$ cat config.mk
export PLATFORM = ihp-sg13g2
export DESIGN_NAME = hazard_scoreboard
export DESIGN_NICKNAME = d
export VERILOG_FILES = /design/src/rtl/hazard_scoreboard.sv
export SDC_FILE = /design/constraint.sdc
export NUM_CORES = 1
export LEC_CHECK = 0
export ABC_AREA = 1
export BUFFER_PORTS_ARGS = -buffer_cell sg13g2_buf_2
export CAP_MARGIN = 20
export CORE_UTILIZATION = 45
export CTS_CLUSTER_DIAMETER = 50
export CTS_CLUSTER_SIZE = 8
export DETAILED_ROUTE_END_ITERATION = 8
export SETUP_SLACK_MARGIN = 0.1
export SLEW_MARGIN = 20
export SYNTH_ARGS = -nofsm -noshare
export SYNTH_HDL_FRONTEND = slang
export SYNTH_SLANG_ARGS = --single-unit
$ cat constraint.sdc
create_clock -name clk -period 2.3 [get_ports clk]
set_input_delay 0.23 -clock clk [delete_from_list [all_inputs] [get_ports clk]]
set_output_delay 0.23 -clock clk [all_outputs]
set_load 0.005 [all_outputs]
$ cat src/rtl/hazard_scoreboard.sv
// Per-register in-flight producer scoreboard: detects RAW hazards, selects forwarding age, drives stall/flush.
// Optional macro HAZARD_SB_STATS_EN enables the cumulative stall_cnt counter (tied to 0 otherwise).
module hazard_scoreboard #(
    parameter int NREG    = 32,
    parameter int DEPTH   = 3,
    parameter int MAX_LAT = 3,
    localparam int RW     = $clog2(NREG),
    localparam int AW     = $clog2(DEPTH + 1),
    localparam int LW     = $clog2(MAX_LAT + 1)
) (
    input  logic          clk,
    input  logic          rst,
    input  logic          issue_ID,
    input  logic          rdwr_ID,
    input  logic [RW-1:0] rd_ID,
    input  logic [LW-1:0] lat_ID,
    input  logic          rs1use_ID,
    input  logic          rs2use_ID,
    input  logic [RW-1:0] rs1_ID,
    input  logic [RW-1:0] rs2_ID,
    input  logic          Branch_ID,
    output logic          PC_EN_IF,
    output logic          reg_FD_stall,
    output logic          reg_FD_flush,
    output logic          reg_DE_flush,
    output logic [AW-1:0] forward_ctrl_A,
    output logic [AW-1:0] forward_ctrl_B,
    output logic [31:0]   stall_cnt
);

    localparam int CW = (AW > LW) ? AW : LW;

    logic          valid_q [NREG];
    logic          valid_d [NREG];
    logic [AW-1:0] age_q   [NREG];
    logic [AW-1:0] age_d   [NREG];
    logic [LW-1:0] lat_q   [NREG];
    logic [LW-1:0] lat_d   [NREG];

    logic          stall;
    logic          issue_fire;

    logic [RW-1:0] src_reg [2];
    logic          src_use [2];
    logic          src_haz [2];
    logic [AW-1:0] src_fwd [2];

    assign issue_fire = issue_ID & ~stall;

    // Entry 0 never tracks anything: x0 reads always come from the register file.
    assign valid_d[0] = 1'b0;
    assign age_d[0]   = '0;
    assign lat_d[0]   = '0;

    generate
        for (genvar gi = 1; gi < NREG; gi++) begin : g_entry
            logic load;
            logic expire;

            // A fresh issue to this register overrides aging: youngest producer wins.
            assign load         = issue_fire & rdwr_ID & (rd_ID == RW'(gi));
            assign expire       = valid_q[gi] & (age_q[gi] == AW'(DEPTH));
            assign valid_d[gi]  = load | (valid_q[gi] & ~expire);
            assign age_d[gi]    = load ? AW'(1)
                                : (valid_q[gi] & ~expire) ? age_q[gi] + AW'(1)
                                : '0;
            assign lat_d[gi]    = load ? lat_ID : (valid_d[gi] ? lat_q[gi] : '0);
        end
    endgenerate

    assign src_reg[0] = rs1_ID;
    assign src_reg[1] = rs2_ID;
    assign src_use[0] = rs1use_ID;
    assign src_use[1] = rs2use_ID;

    generate
        for (genvar gi = 0; gi < 2; gi++) begin : g_src
            logic live;
            logic early;

            // Uses the pre-issue state, so an ID instruction never forwards from itself.
            assign live        = src_use[gi] & (src_reg[gi] != '0) & valid_q[src_reg[gi]];
            assign early       = CW'(age_q[src_reg[gi]]) < CW'(lat_q[src_reg[gi]]);
            assign src_haz[gi] = live & early;
            assign src_fwd[gi] = (live & ~early) ? age_q[src_reg[gi]] : '0;
        end
    endgenerate

    assign stall          = src_haz[0] | src_haz[1];
    assign PC_EN_IF       = ~stall;
    assign reg_FD_stall   = stall;
    assign reg_DE_flush   = stall;
    assign reg_FD_flush   = Branch_ID & ~stall;
    assign forward_ctrl_A = src_fwd[0];
    assign forward_ctrl_B = src_fwd[1];

    always_ff @(posedge clk) begin
        if (rst) begin
            for (int i = 0; i < NREG; i++) begin
                valid_q[i] <= 1'b0;
                age_q[i]   <= '0;
                lat_q[i]   <= '0;
            end
        end else begin
            for (int i = 0; i < NREG; i++) begin
                valid_q[i] <= valid_d[i];
                age_q[i]   <= age_d[i];
                lat_q[i]   <= lat_d[i];
            end
        end
    end

`ifdef HAZARD_SB_STATS_EN
    logic [31:0] stall_cnt_q;
    logic [31:0] stall_cnt_d;

    assign stall_cnt_d = stall ? stall_cnt_q + 32'd1 : stall_cnt_q;

    always_ff @(posedge clk) begin
        if (rst) begin
            stall_cnt_q <= '0;
        end else begin
            stall_cnt_q <= stall_cnt_d;
        end
    end

    assign stall_cnt = stall_cnt_q;
`else
    assign stall_cnt = 32'd0;
`endif

endmodule

Word level (Yosys, flattened, before mapping)

Memories as Yosys holds them, arrays and structs flattened.
Cells that the tools add are included.

$add $sub $neg: 31
Magnitude comparators: 2
Eq/ne operators: 93
Multiplexer cells: 225
Bitwise gates (word level): 266
Reductions and logical operators: 33

Operator list:

| operator                                                               | number |
|---|---|
| 2-bit two-way mux                                                      | 190 |
| 1-bit bitwise OR                                                       | 128 |
| 1-bit AND                                                              | 104 |
| 5-bit equality test (second input constant)                            | 16 |
| 2-bit by 1-bit adder with 2-bit output (second input constant)         | 31 |
| 2-bit equality test (second input constant)                            | 31 |
| 2-bit inequality test (second input constant)                          | 31 |
| 2-bit AND reduction                                                    | 31 |
| 5-bit by 4-bit equality test with 1-bit output (second input constant) | 8 |
| 1-bit two-way mux                                                      | 35 |
| 1-bit NOT                                                              | 34 |
| 5-bit by 3-bit equality test with 1-bit output (second input constant) | 4 |
| 5-bit by 2-bit equality test with 1-bit output (second input constant) | 2 |
| 5-bit nonzero test                                                     | 2 |
| 5-bit by 1-bit equality test with 1-bit output (second input constant) | 1 |
| 2-bit < comparator                                                     | 2 |

Flip-flop bits (word level): 0
Memory bits (writable): 160
Input bits: 24
Output and inout port bits: 40
Logic and storage cells: 653
Memories kept: 3

Memory list:

| memory  | words | width | read ports | clocked after Yosys merged registers in | write ports | line | text |
|---|---|---|---|---|---|---|---|
| age_q   | 32    | 2     | 33         | 0                                       | 32          | 35   | `logic [AW-1:0] age_q [NREG];` |
| lat_q   | 32    | 2     | 2          | 0                                       | 32          | 37   | `logic [LW-1:0] lat_q [NREG];` |
| valid_q | 32    | 1     | 33         | 0                                       | 32          | 33   | `logic valid_q [NREG];` |

Depth between registers and ports, before layout

Gate-level depths: netlist (run 1).

Depth after elaboration: 13
Gate-level depth with buffers: 22
Depth with buffers taken out: 18

Worst setup path after synthesis (run 1)

No wires, ideal clock.

Kind: input to register
From: input port rs1_ID[0]
To: memory lat_q[28][0] (netlist bit)
Library setup time: 0.120 ns
Data arrival time: 1.538 ns
Required time: 2.180 ns
Path slack: 0.642 ns
Stages on the path: 20
Buffers on the path: 5
Path through: buf_8 -> inv_8 -> nor2_2 -> buf_8 -> buf_8 -> nand2_2 -> nand3_1 -> nand3_1 -> nand2_1 -> nand2_2 -> nand2_1 -> nand2_2 -> nand3_1 -> nand3_1 -> buf_4 -> nor2_2 -> buf_8 -> nand2_2 -> nand3_1 -> nand2_1

RTL lines:

| what               | line | text |
|---|---|---|
| start: declaration | 19   | `input logic [RW-1:0] rs1_ID,` |
| end: declaration   | 37   |  |

Worst setup path in the final report (run 1)

From: input port rs1_ID[0]
To: output port reg_FD_flush

Word-level cells in the longest chain between the ends: 7
Elaborated cells between the ends (all ways): 11
Those cells by class: order compare (1); bitwise (6); reduce/logical (1); memory (3)

RTL lines:

| what                                                                      | line | text |
|---|---|---|
| parallel branches: the longest is 3 deep, another holds memory 32 x 2 bit | -    |  |
| 1-bit AND *                                                               | 84   | `assign src_haz[gi] = live & early;` |
| 1-bit bitwise OR *                                                        | 89   | `assign stall = src_haz[0] \| src_haz[1];` |
| 1-bit NOT *                                                               | 93   | `assign reg_FD_flush = Branch_ID & ~stall;` |
| 1-bit AND *                                                               | 93   |  |
| end: declaration                                                          | 24   | `output logic reg_FD_flush,` |

Every way passes the cells marked *.

==> summary.md, run 1 <==
| Metric | Value |
|---|---|
| YS warnings | 1 |
| First drt pass iteration count | 4 |
| Rel. slew slack | a little under nine tenths |
| Crit path to | reg_FD_flush |
| DP Cell Count | 1774 |
| Leak Pwr | 1330 nW |
| DRT iter0 DRCs | approximately 700 |
| WS Path Type | in2out |
| Core outline area | approximately 42000 µm² |
| Fin nets | ~1900 |
| Min-Delay Path Class | in2reg |
| Placed inst area | around 21000 µm² |
| R2R depth | 16 |
| Max frequency | around 0.48 GHz |
| Die footprint | slightly below 60000 µm² |
| Part of the Yosys area used for sequential elements | between 30% and 40% |
| Area share of the largest cell type after synthesis | about 39% |
| Worst flop-to-flop path endpoint | age_q[12][0] |
| Initial antenna violation count | 0 |
| CTS Buf Count | 49 |
| I/O Buffers | 31 |
| Vias in the first global route | ~10000 |
| Clk pin slew, worst setup/hold paths | roughly 0.030 ns |
| Diode count | 0 |
| First-pass GRT wire length | roughly 71000 µm |
| Root Driver | buf_8 |
| Synth top area cells | dfrbpq_1 (39%), nand2_1 (16%), nand3_1 (12%) |
| H-tree depth | 5 |
| Finished Cell Area | around 22000 µm² |
| Std cell rows | 54 |
| PD cells | roughly 320 nW/µm² |
| Share of layout cells above drive strength 1 | between 10% and 20% |
| Drt wl/cell | ~26 µm |
| Tcrit/Tclk final | 89.9% |
| Skew final | approximately 0.0086 ns |
| CTS tree | built |
| Main synth FF type | dfrbpq_1 |
| CTS sink count | roughly 160 |
| RD Place Congestion | ~0.53 |
| Starting Density | a little under half |
| Metal3 Wirelength | 22200 µm |
| Max-slew violation count | 0 |
| Via density | 5.84 |
| Min Tclk post-route | approximately 2.1 ns |
| GRT Total Usage | 10.5% |
| Worst vdd ir | about 8.5 mV |
| Setup violations, final | 0 |
| Max Cap Viol | 0 |
| Final hold violation count | 0 |
| RSZ-0062 raised after global routing | no |
| Worst r2r src | age_q[19][1] |
| Max clock buf depth | 3 |
| # IOs | 64 |
| Metal4 WL | 2550 µm |
| Worst path required time | approximately 2.1 ns |
| Critical Path AT | roughly 1.8 ns |
| Largest net degree at the start of global routing | 17 |
| # Taps | 0 |
| Synth unique cells | 26 |
| Post-Syn Instances | between 1500 and 2000 |
| Startpoint types | input pin |
| Routed wire length | between 40000 and 50000 µm |
| Non-Filler Instances | roughly 1800 |
| Synthesis-stage register bit count | roughly 160 |
| Status | finished with violations |
| Post-synth top area cell | dfrbpq_1 |
| Max-fanout violation count | 1 |
| Clock Latency Late Sink | about 0.37 ns |
| Synth Cell Area | between 15000 and 20000 µm² |
| Largest fanout on the critical path | 7 |
| Hold Crit Depth | 3 |
| Area grow syn2layout | 14.7% |
| Via count | 10700 |
| CP Capture Type | primary output |
| Place WS | 0.0249 ns |
| Hold Buf Count CTS | 0 |
| Mapped Avg Cell Area | roughly 13 µm² |
| Die width | around 240 µm |
| Routed Antenna Nets | 0 |
| Failing checks | max-fanout violations |
| Final HPWL DP | roughly 38000 µm |
| Worst-margin pin slew | between 0.3 and 0.4 ns |
| Hold Worst Slack | 0.0557 ns |
| DRC | 0 |
| Fin worst setup slack | 0.232 ns |
| Setup TNS | 0 ns |
| Wl on Metal2 | approximately 22000 µm |
| Die height | approximately 240 µm |
| Flop2flop setup slack | about 0.47 ns |
| Global route overflow | 0 |
| Worst Setup SP | rs1_ID[0] |
[layout make-up]
cell class                      instances  area, µm²
Clock buffer                           49       1500
Fill cell                            2558      20000
Tie cell                              187       1360
Inverter                              157        907
Multi-Input combinational cell       1116       9490
Sequential cell                       155       7590
Timing Repair Buffer                  162       1440
Clock inverter                          5       27.2
[critical path, stage by stage]
cell and delay [ns]:
buf_2 0.13, buf_1 0.23, buf_1 0.18, a21oi_1 0.09, o21ai_1 0.06, nand3_1 0.11
nand2_1 0.06, nand2_1 0.06, nor2_1 0.10, nor2_1 0.07, nand2b_2 0.11, nand3_1 0.06
nand2_1 0.15, nor2b_1 0.09, buf_2 0.09
[cell families (layout without fill, tap and decap cells)]
logic type      count (synthesis)  in the layout  synth area share (%)
buf+inv                       277            373                  12.2
other cells                     2            187                0.0746
compound gates                169            169                  8.01
flops                         155            155                  39.0
simple gates                  947            947                  40.8
[power breakdown]
| part | total [mW] | internal [mW] | switching (mW) |
|---|---|---|---|
| Clock | 3.01 | 2.07 | 0.944 |
| Combinational | 0.507 | 0.148 | 0.358 |
| Sequential | 3.67 | 3.66 | 0.00551 |
| Total | 7.19 | 5.88 | 1.31 |
[per-layer routing]
| metal | vias up | part of all wire [%] | global-route usage, % |
|---|---|---|---|
| Metal5 | - | 0.13 | 0 |
| Metal4 | 9 | 5.4 | 0.251 |
| Metal3 | 402 | 47 | 18.0 |
| Metal2 | 4831 | 47 | 24.4 |
| Metal1 | 5455 | - | - |
[cell usage after synthesis (2+ instances only)]
master    count
nor2_1      115
a22oi_1      13
o21ai_1      43
buf_8        29
nand2b_1     12
nand2_1     416
buf_1        67
nand2_2      30
buf_4        13
nor3_2       31
inv_8         3
nand2b_2      2
a21oi_1     112
dfrbpq_1    155
inv_1       150
nor3_1       43
nor2b_1      33
nand3_1     257
inv_2         2
buf_2        11
nor2_2        7
inv_4         2
[sequential cells by signal, summed over array words and instances, names as in the netlist]
signal,cells
age_q,62
lat_q,62
valid_q,31
[worst min-delay path by stage]
| stage | slack [ns] | startpoint | endpoint |
|---|---|---|---|
| finish | 0.06 | lat_ID[0] | lat_q[12][0] |
| floorplan | 0.27 | lat_q[10][1] | lat_q[10][1] |
| detailed placement | 0.28 | lat_q[26][0] | lat_q[26][0] |
| CTS | 0.03 | lat_ID[0] | lat_q[12][0] |
| global placement | 0.28 | lat_q[27][1] | lat_q[27][1] |
| global route | 0.03 | lat_ID[0] | lat_q[12][0] |
[cells in the final DEF (no fill, tap or decap)]
| master | count |
|---|---|
| a21o_1 | 1 |
| a21oi_1 | 112 |
| a22oi_1 | 13 |
| buf_1 | 102 |
| buf_16 | 16 |
| buf_2 | 45 |
| buf_4 | 7 |
| buf_8 | 41 |
| dfrbpq_1 | 155 |
| inv_1 | 155 |
| inv_2 | 2 |
| inv_4 | 2 |
| inv_8 | 3 |
| nand2_1 | 416 |
| nand2_2 | 30 |
| nand2b_1 | 12 |
| nand2b_2 | 2 |
| nand3_1 | 257 |
| nor2_1 | 115 |
| nor2_2 | 7 |
| nor2b_1 | 33 |
| nor3_1 | 43 |
| nor3_2 | 31 |
| nor4_1 | 1 |
| o21ai_1 | 43 |
| tiehi | 155 |
| tielo | 32 |
[stage by stage]
step / total power [mW] / utilization [%]
floorplan: 4.07 / -
global placement: 4.18 / 49.1
detailed placement: 4.19 / 49.1
CTS: 7.20 / 52.7
global route: 7.38 / 52.7
finish: 7.19 / 52.7
[timing repair]
| action | 4_1_cts | 5_1_grt |
|---|---|---|
| endpoints found under the hold margin | 0 | 0 |
| setup buffers | 0 | 3 |
| endpoints found under the setup margin | 0 | 4 |
| resized for setup | 0 | 1 |
(Power assumes the default switching activity.)
==> run 2, diff against run 1 <==
--- a/config.mk
+++ b/config.mk
@@ -7,7 +7,6 @@
 export LEC_CHECK = 0
 export ABC_AREA = 1
 export BUFFER_PORTS_ARGS = -buffer_cell sg13g2_buf_2
-export CAP_MARGIN = 20
 export CORE_UTILIZATION = 45
 export CTS_CLUSTER_DIAMETER = 50
 export CTS_CLUSTER_SIZE = 8
==> constraint.sdc (replaced) <==
create_clock -name clk -period 2.4 [get_ports clk]
set_input_delay 0.24 -clock clk [delete_from_list [all_inputs] [get_ports clk]]
set_output_delay 0.24 -clock clk [all_outputs]
set_load 0.005 [all_outputs]
==> run 2 against run 1 <==
Compared with the run above: the flow still finishes with violations (max-fanout violations); critical path depth decreased by 1; cell area fell by 0.54%; clock power fell by 4%; sequential cell count unchanged; sequential share of layout area up 0.18 points; register-to-register slack improved by 0.09 ns; critical path type unchanged; largest cell class unchanged.
==> summary.md, run 2 (synthesis results as in run 1) <==
| Metric | Value |
|---|---|
| Die footprint | 59000 µm² (unchanged) |
| Core outline area | 42300 µm² (unchanged) |
| Worst path bufs/invs | 5 (was 4) |
| # IOs | 64 (unchanged) |
| Max-slew violation count | 0 (unchanged) |
| Max-fanout violation count | 1 (unchanged) |
| DRC | 0 (unchanged) |
| Via density | 5.73 (was 5.84) |
| RD Place Congestion | 0.510 (was 0.531) |
| Critical path's top delay family | simple AND/OR/NAND/NOR gates (unchanged) |
| Regs by FF count | age_q: 62 flops, lat_q: 62 flops, valid_q: 31 flops (unchanged) |
| CP Capture Type | primary output (unchanged) |
| Place WS | 0.0720 ns (was 0.0249 ns) |
| Die height | 243 µm (unchanged) |
| Hold Buf Count CTS | 0 (unchanged) |
| Max stage delay on crit path | 0.29 ns (was 0.23 ns) |
| Die width | 243 µm (unchanged) |
| CTS sink count | 155 (unchanged) |
| Min Tclk post-route | ~2.1 ns |
| Clk pin slew, worst setup/hold paths | 0.03 ns (about the same) |
| CTS resizes | 0 (unchanged) |
| Leak Pwr | 1340 nW (was 1330 nW) |
| Metal4 WL | 2680 µm (was 2550 µm) |
| Final hold violation count | 0 (unchanged) |
| Non-Filler Instances | 1823 (was 1831) |
| Total Power | 6.87 mW (was 7.19 mW) |
| Worst vdd ir | 7.46 mV (was 8.46 mV) |
| Worst path required time | 2.16 ns (was 2.07 ns) |
| Fill count | 2551 (was 2558) |
| Diode count | 0 (unchanged) |
| # Taps | 0 (unchanged) |
| Setup TNS | 0 ns (unchanged) |
| Root Driver | buf_8 (unchanged) |
| Setup violations, final | 0 (unchanged) |
| Rel. slew slack | 84.7% (was 85.9%) |
| Vias in the first global route | 10300 (about the same) |
| CP most frequent cell | nand3_1 (was nand2_1) |
| Share of layout cells above drive strength 1 | 10.3% (was 10.2%) |
| Starting Density | 46.0% (unchanged) |
| Max Cap Viol | 0 (unchanged) |
| CTS Buf Count | 49 (unchanged) |
| Max frequency | between 0.4 and 0.5 GHz |
| Setup bufs post-CTS | 0 (unchanged) |
| Area grow syn2layout | 14.0% (was 14.7%) |
| I/O Buffers | 31 (unchanged) |
| Wl on Metal2 | 21300 µm (was 22000 µm) |
| WS Path Type | in2out (unchanged) |
| Finished Cell Area | 22200 µm² (was 22300 µm²) |
| Drt wl/cell | 25.3 µm (was 25.5 µm) |
| Slowest cell on the critical path | buf_1 (unchanged) |
| Max clock buf depth | 3 (unchanged) |
| Critical Path AT | 1.87 ns (was 1.84 ns) |
| Fin worst setup slack | 0.292 ns (was 0.232 ns) |
| Most common cell after layout, fill and taps aside | nand2_1 (unchanged) |
| Most frequent cells in the layout | nand2_1 (416), nand3_1 (257), inv_1 (155), dfrbpq_1 (155), tiehi (155) (unchanged) |
| DP Cell Count | 1769 (was 1774) |
| Routed Antenna Nets | 0 (unchanged) |
| Via count | 10500 (was 10700) |
| Worst-margin pin slew | 0.383 ns (was 0.354 ns) |
| H-tree depth | 5 (unchanged) |
| First drt pass iteration count | 5 (was 4) |
| Clock Latency Late Sink | 0.38 ns (was 0.37 ns) |
| Min-Delay Path Class | in2reg (unchanged) |
| GRT Total Usage | 10.4% (was 10.5%) |
| Largest fanout on the critical path | 8 (was 7) |
| Initial antenna violation count | 0 (unchanged) |
| DRT iter0 DRCs | 647 (was 702) |
| PD cells | 309 nW/µm² (was 322 nW/µm²) |
| RSZ-0062 raised after global routing | no (unchanged) |
| Global route overflow | 0 (unchanged) |
| Status | finished with violations (unchanged) |
| CTS tree | built (unchanged) |
| Metal3 Wirelength | 22100 µm (was 22200 µm) |
| Tcrit/Tclk final | 87.8% |
| Fin nets | 1844 (was 1852) |
| Failing checks | max-fanout violations (unchanged) |
| Std cell rows | 54 (unchanged) |
| Largest net degree at the start of global routing | 17 (unchanged) |
| Startpoint types | input pin (unchanged) |
| Placed inst area | 20700 µm² (was 20800 µm²) |
| Routed wire length | 46100 µm (was 46800 µm) |
| Skew final | 0.00909 ns (was 0.00865 ns) |
| Final HPWL DP | 37800 µm (was 37700 µm) |
| First-pass GRT wire length | 70200 µm (was 70500 µm) |
| Cells along the critical path | buf_2, buf_1, buf_1, nand3_1, nand3_1, nand2_1, nor2b_1, nor2_1, nor2_1, nand2b_2, nand3_1, nand2_1, inv_1, buf_2 (was buf_2, buf_1, buf_1, a21oi_1, o21ai_1, nand3_1, nand2_1, nand2_1, nor2_1, nor2_1, nand2b_2, nand3_1, nand2_1, nor2b_1, buf_2) |
## run 2: cell count changes in the layout (fill, tap and decap cells not counted), sizes merged
cell	previous run	this run
buf	211	203
## run 2: path summary, 6_finish.rpt
kind               start           end  slack [ns]  cells after the start
max            rs1_ID[1]      PC_EN_IF        0.29                     14
min            lat_ID[0]  lat_q[14][0]        0.06                      3
max reg2reg  age_q[3][0]  lat_q[15][1]        0.56                     18
min reg2reg  lat_q[3][1]   lat_q[3][1]        0.29                      2
## run 2: where the power goes
group	internal, mW	total, mW	switching (mW)
Clock	1.98	2.88	0.895
Combinational	0.136	0.474	0.338
Sequential	3.51	3.52	0.00537
## run 2: through the flow
| step | hold slack (ns) | utilization [%] |
|---|---|---|
| floorplan | 0.269 | - |
| global placement | 0.282 | 48.8 |
| detailed placement | 0.283 | 48.8 |
| CTS | 0.0272 | 52.5 |
| global route | 0.0367 | 52.5 |
| finish | 0.0622 | 52.5 |
## run 2: worst register-to-register path: cells and delay by family (launching register included)
family	cells	stage delay (ns)
flip-flops	1	0.19
buffers and inverters	3	0.39
AND/OR/NAND/NOR	15	1.16
## run 2: area by class of cell
class / instances / area, µm² / area share, %
Clock inverter: 5 / 27.2 / 0.123
Tie cell: 187 / 1360 / 6.11
Timing Repair Buffer: 154 / 1320 / 5.94
Sequential cell: 155 / 7590 / 34.2
Multi-Input combinational cell: 1116 / 9490 / 42.8
Clock buffer: 49 / 1500 / 6.78
Inverter: 157 / 907 / 4.09
## run 2: metal layers
metal	global-route usage, %	vias to the layer above	share of wire (%)
Metal1	-	5424	-
Metal2	23.8	4662	46
Metal3	18.0	361	48
Metal4	0.369	6	5.8
Metal5	0	-	0.12
==> run 3, diff against run 2 <==
--- a/config.mk
+++ b/config.mk
@@ -7,6 +7,7 @@
 export LEC_CHECK = 0
 export ABC_AREA = 1
 export BUFFER_PORTS_ARGS = -buffer_cell sg13g2_buf_2
+export CORE_MARGIN = 24
 export CORE_UTILIZATION = 45
 export CTS_CLUSTER_DIAMETER = 50
 export CTS_CLUSTER_SIZE = 8
==> run 3 against run 2 <==
Compared with the run above: the flow still finishes with violations (max-fanout violations); critical path depth up 2; count of clock-buffer cells in the layout did not move; critical path type unchanged; worst setup slack gained 0.020 ns; via count increased by 3.8%.
==> summary.md, run 3 (synthesis results as in run 1) <==
| Metric | Value |
|---|---|
| Area grow syn2layout | 14.3% (was 14.0%) |
| Most used routing layer | Metal2 (unchanged) |
| Max frequency | 0.479 GHz (was 0.474 GHz) |
| Total Power | 6.89 mW (was 6.87 mW) |
| Final HPWL DP | 40200 µm (was 37800 µm) |
| Slowest cell on the critical path | buf_1 (unchanged) |
| Flop2flop setup slack | 0.45 ns (was 0.56 ns) |
| WS Path Type | in2out (unchanged) |
| Max-fanout violation count | 1 (unchanged) |
| Hold Crit Depth | 3 (unchanged) |
| Starting Density | 45.9% (was 46.0%) |
| Worst hold start | lat_ID[0] (unchanged) |
| DRC | 0 (unchanged) |
| Worst path required time | 2.16 ns (about the same) |
| GRT Total Usage | 9.99% (was 10.4%) |
| Worst flop-to-flop path endpoint | lat_q[24][0] (was lat_q[15][1]) |
| Drt wl/cell | 26.8 µm (was 25.3 µm) |
| Die height | 256 µm (was 243 µm) |
| Die footprint | 65500 µm² (was 59000 µm²) |
| RD Place Congestion | 0.527 (was 0.510) |
| Failing checks | max-fanout violations (unchanged) |
| Max Cap Viol | 0 (unchanged) |
| Clock Latency Late Sink | 0.39 ns (was 0.38 ns) |
| Worst vdd ir | 10.8 mV (was 7.46 mV) |
| CP most frequent cell | nand2_1 (was nand3_1) |
| Largest fanout on the critical path | 8 (unchanged) |
| Setup violations, final | 0 (unchanged) |
| CTS Buf Count | 49 (unchanged) |
| Startpoint types | input pin (unchanged) |
| Placed inst area | 20700 µm² (about the same) |
| Critical Path AT | 1.85 ns (was 1.87 ns) |
| Leak Pwr | 1340 nW (about the same) |
| R2R depth | 19 (was 18) |
| CTS sink count | 155 (unchanged) |
| PD cells | 310 nW/µm² (was 309 nW/µm²) |
| Core outline area | 42400 µm² (was 42300 µm²) |
| Most common cell after layout, fill and taps aside | nand2_1 (unchanged) |
| Die width | 256 µm (was 243 µm) |
| Final hold violation count | 0 (unchanged) |
| Diode count | 0 (unchanged) |
| H-tree depth | 5 (unchanged) |
| Initial antenna violation count | 0 (unchanged) |
| CP Capture Type | primary output (unchanged) |
| Final Util | 52.5% (about the same) |
| RSZ-0062 raised after global routing | no (unchanged) |
| # Taps | 0 (unchanged) |
| Std cell rows | 54 (unchanged) |
| CTS tree | built (unchanged) |
| Global route overflow | 0 (unchanged) |
| Worst-margin pin slew | 0.402 ns (was 0.383 ns) |
| Hold Worst Slack | 0.126 ns (was 0.0622 ns) |
| Finished Cell Area | 22300 µm² (was 22200 µm²) |
| Largest net degree at the start of global routing | 17 (unchanged) |
| Max-slew violation count | 0 (unchanged) |
| Share of layout cells above drive strength 1 | 9.96% (was 10.3%) |
| Setup TNS | 0 ns (unchanged) |
| Vias in the first global route | 10500 (was 10300) |
| Root Driver | buf_8 (unchanged) |
| Rel. slew slack | 84.0% (was 84.7%) |
| Max clock buf depth | 3 (unchanged) |
| Min Tclk post-route | 2.09 ns (was 2.11 ns) |
| Status | finished with violations (unchanged) |
| Metal2 usage | 23.6% (was 23.8%) |
| Routed wire length | 49300 µm (was 46100 µm) |
| CTS resizes | 0 (unchanged) |
| Via count | 10900 (was 10500) |
| Max stage delay on crit path | 0.25 ns (was 0.29 ns) |
| DRT iter0 DRCs | 835 (was 647) |
| Metal4 usage | 0.0133% (was 0.369%) |
| Regs by FF count | age_q: 62 flops, lat_q: 62 flops, valid_q: 31 flops (unchanged) |
| Fin nets | 1858 (was 1844) |
| GR Util Metal3 | 17.0% (was 18.0%) |
| Most frequent cells in the layout | nand2_1 (416), nand3_1 (257), inv_1 (155), dfrbpq_1 (155), tiehi (155) (unchanged) |
| WHS Endpoint | lat_q[10][0] (was lat_q[14][0]) |
| Hold Buf Count CTS | 0 (unchanged) |
| Clk pin slew, worst setup/hold paths | 0.02 ns (was 0.03 ns) |
| Setup bufs post-CTS | 0 (unchanged) |
| Worst path bufs/invs | 4 (was 5) |
| Critical path's top delay family | simple AND/OR/NAND/NOR gates (unchanged) |
| First drt pass iteration count | 4 (was 5) |
| Cells along the critical path | buf_2, buf_1, buf_1, nand3_1, nand2_1, nand2_1, nor2_1, nor2_1, nand2_1, nand2_2, nand2_1, nand2_2, nand3_1, nand2_1, nor2b_1, buf_2 (was buf_2, buf_1, buf_1, nand3_1, nand3_1, nand2_1, nor2b_1, nor2_1, nor2_1, nand2b_2, nand3_1, nand2_1, inv_1, buf_2) |
| Via density | 5.91 (was 5.73) |
| I/O Buffers | 31 (unchanged) |
| Min-Delay Path Class | in2reg (unchanged) |
| # IOs | 64 (unchanged) |
| First-pass GRT wire length | 74300 µm (was 70200 µm) |
| Routed Antenna Nets | 0 (unchanged) |
| Tcrit/Tclk final | 87.0% (was 87.8%) |
| Skew final | 0.0231 ns (was 0.00909 ns) |
| Worst r2r src | age_q[3][0] (unchanged) |
-- run 3: cell count changes in the layout (fill, tap and decap cells not counted) --
cell / previous run / this run
buf_1: 92 / 111
buf_2: 54 / 52
buf_4: 3 / 2
buf_8: 38 / 36
-- run 3: through the flow --
step / setup slack, ns / instances
floorplan: 0.732 / 1735
global placement: 0.0962 / 1782
detailed placement: 0.00408 / 1783
CTS: 0.300 / 1837
global route: 0.153 / 1837
finish: 0.311 / 1837
-- run 3: final cells by class --
class	instances	area (µm²)
Clock buffer	49	1500
Fill cell	2577	20200
Clock inverter	5	27.2
Tie cell	187	1360
Timing Repair Buffer	168	1380
Multi-Input combinational cell	1116	9490
Sequential cell	155	7590
Inverter	157	907
-- run 3: worst min-delay path, cell delays in order --
cell     delay (ns)
buf_2          0.11
nand3_1        0.06
nand2_1        0.05
-- run 3: per-layer routing --
metal | vias up | wire length (µm) | part of all wire [%]
Metal4 | 6 | 2550 | 5.2
Metal5 | - | 40 | 0.081
Metal1 | 5457 | - | -
Metal2 | 4960 | 23600 | 48
Metal3 | 428 | 23100 | 47
-- run 3: report_power, final --
group	total (mW)	switching, mW	internal, mW
Clock	2.89	0.906	1.98
Combinational	0.482	0.346	0.136
Sequential	3.52	0.00573	3.51
-- run 3: worst max-delay path by stage --
stage	from	endpoint	depth (start not counted)
floorplan	rs1_ID[0]	lat_q[28][0]	20
global placement	rs1_ID[1]	lat_q[1][1]	20
detailed placement	rs1_ID[1]	lat_q[2][0]	19
CTS	rs1_ID[1]	reg_FD_flush	16
global route	rs1_ID[1]	reg_FD_flush	15
finish	rs1_ID[1]	reg_FD_flush	16
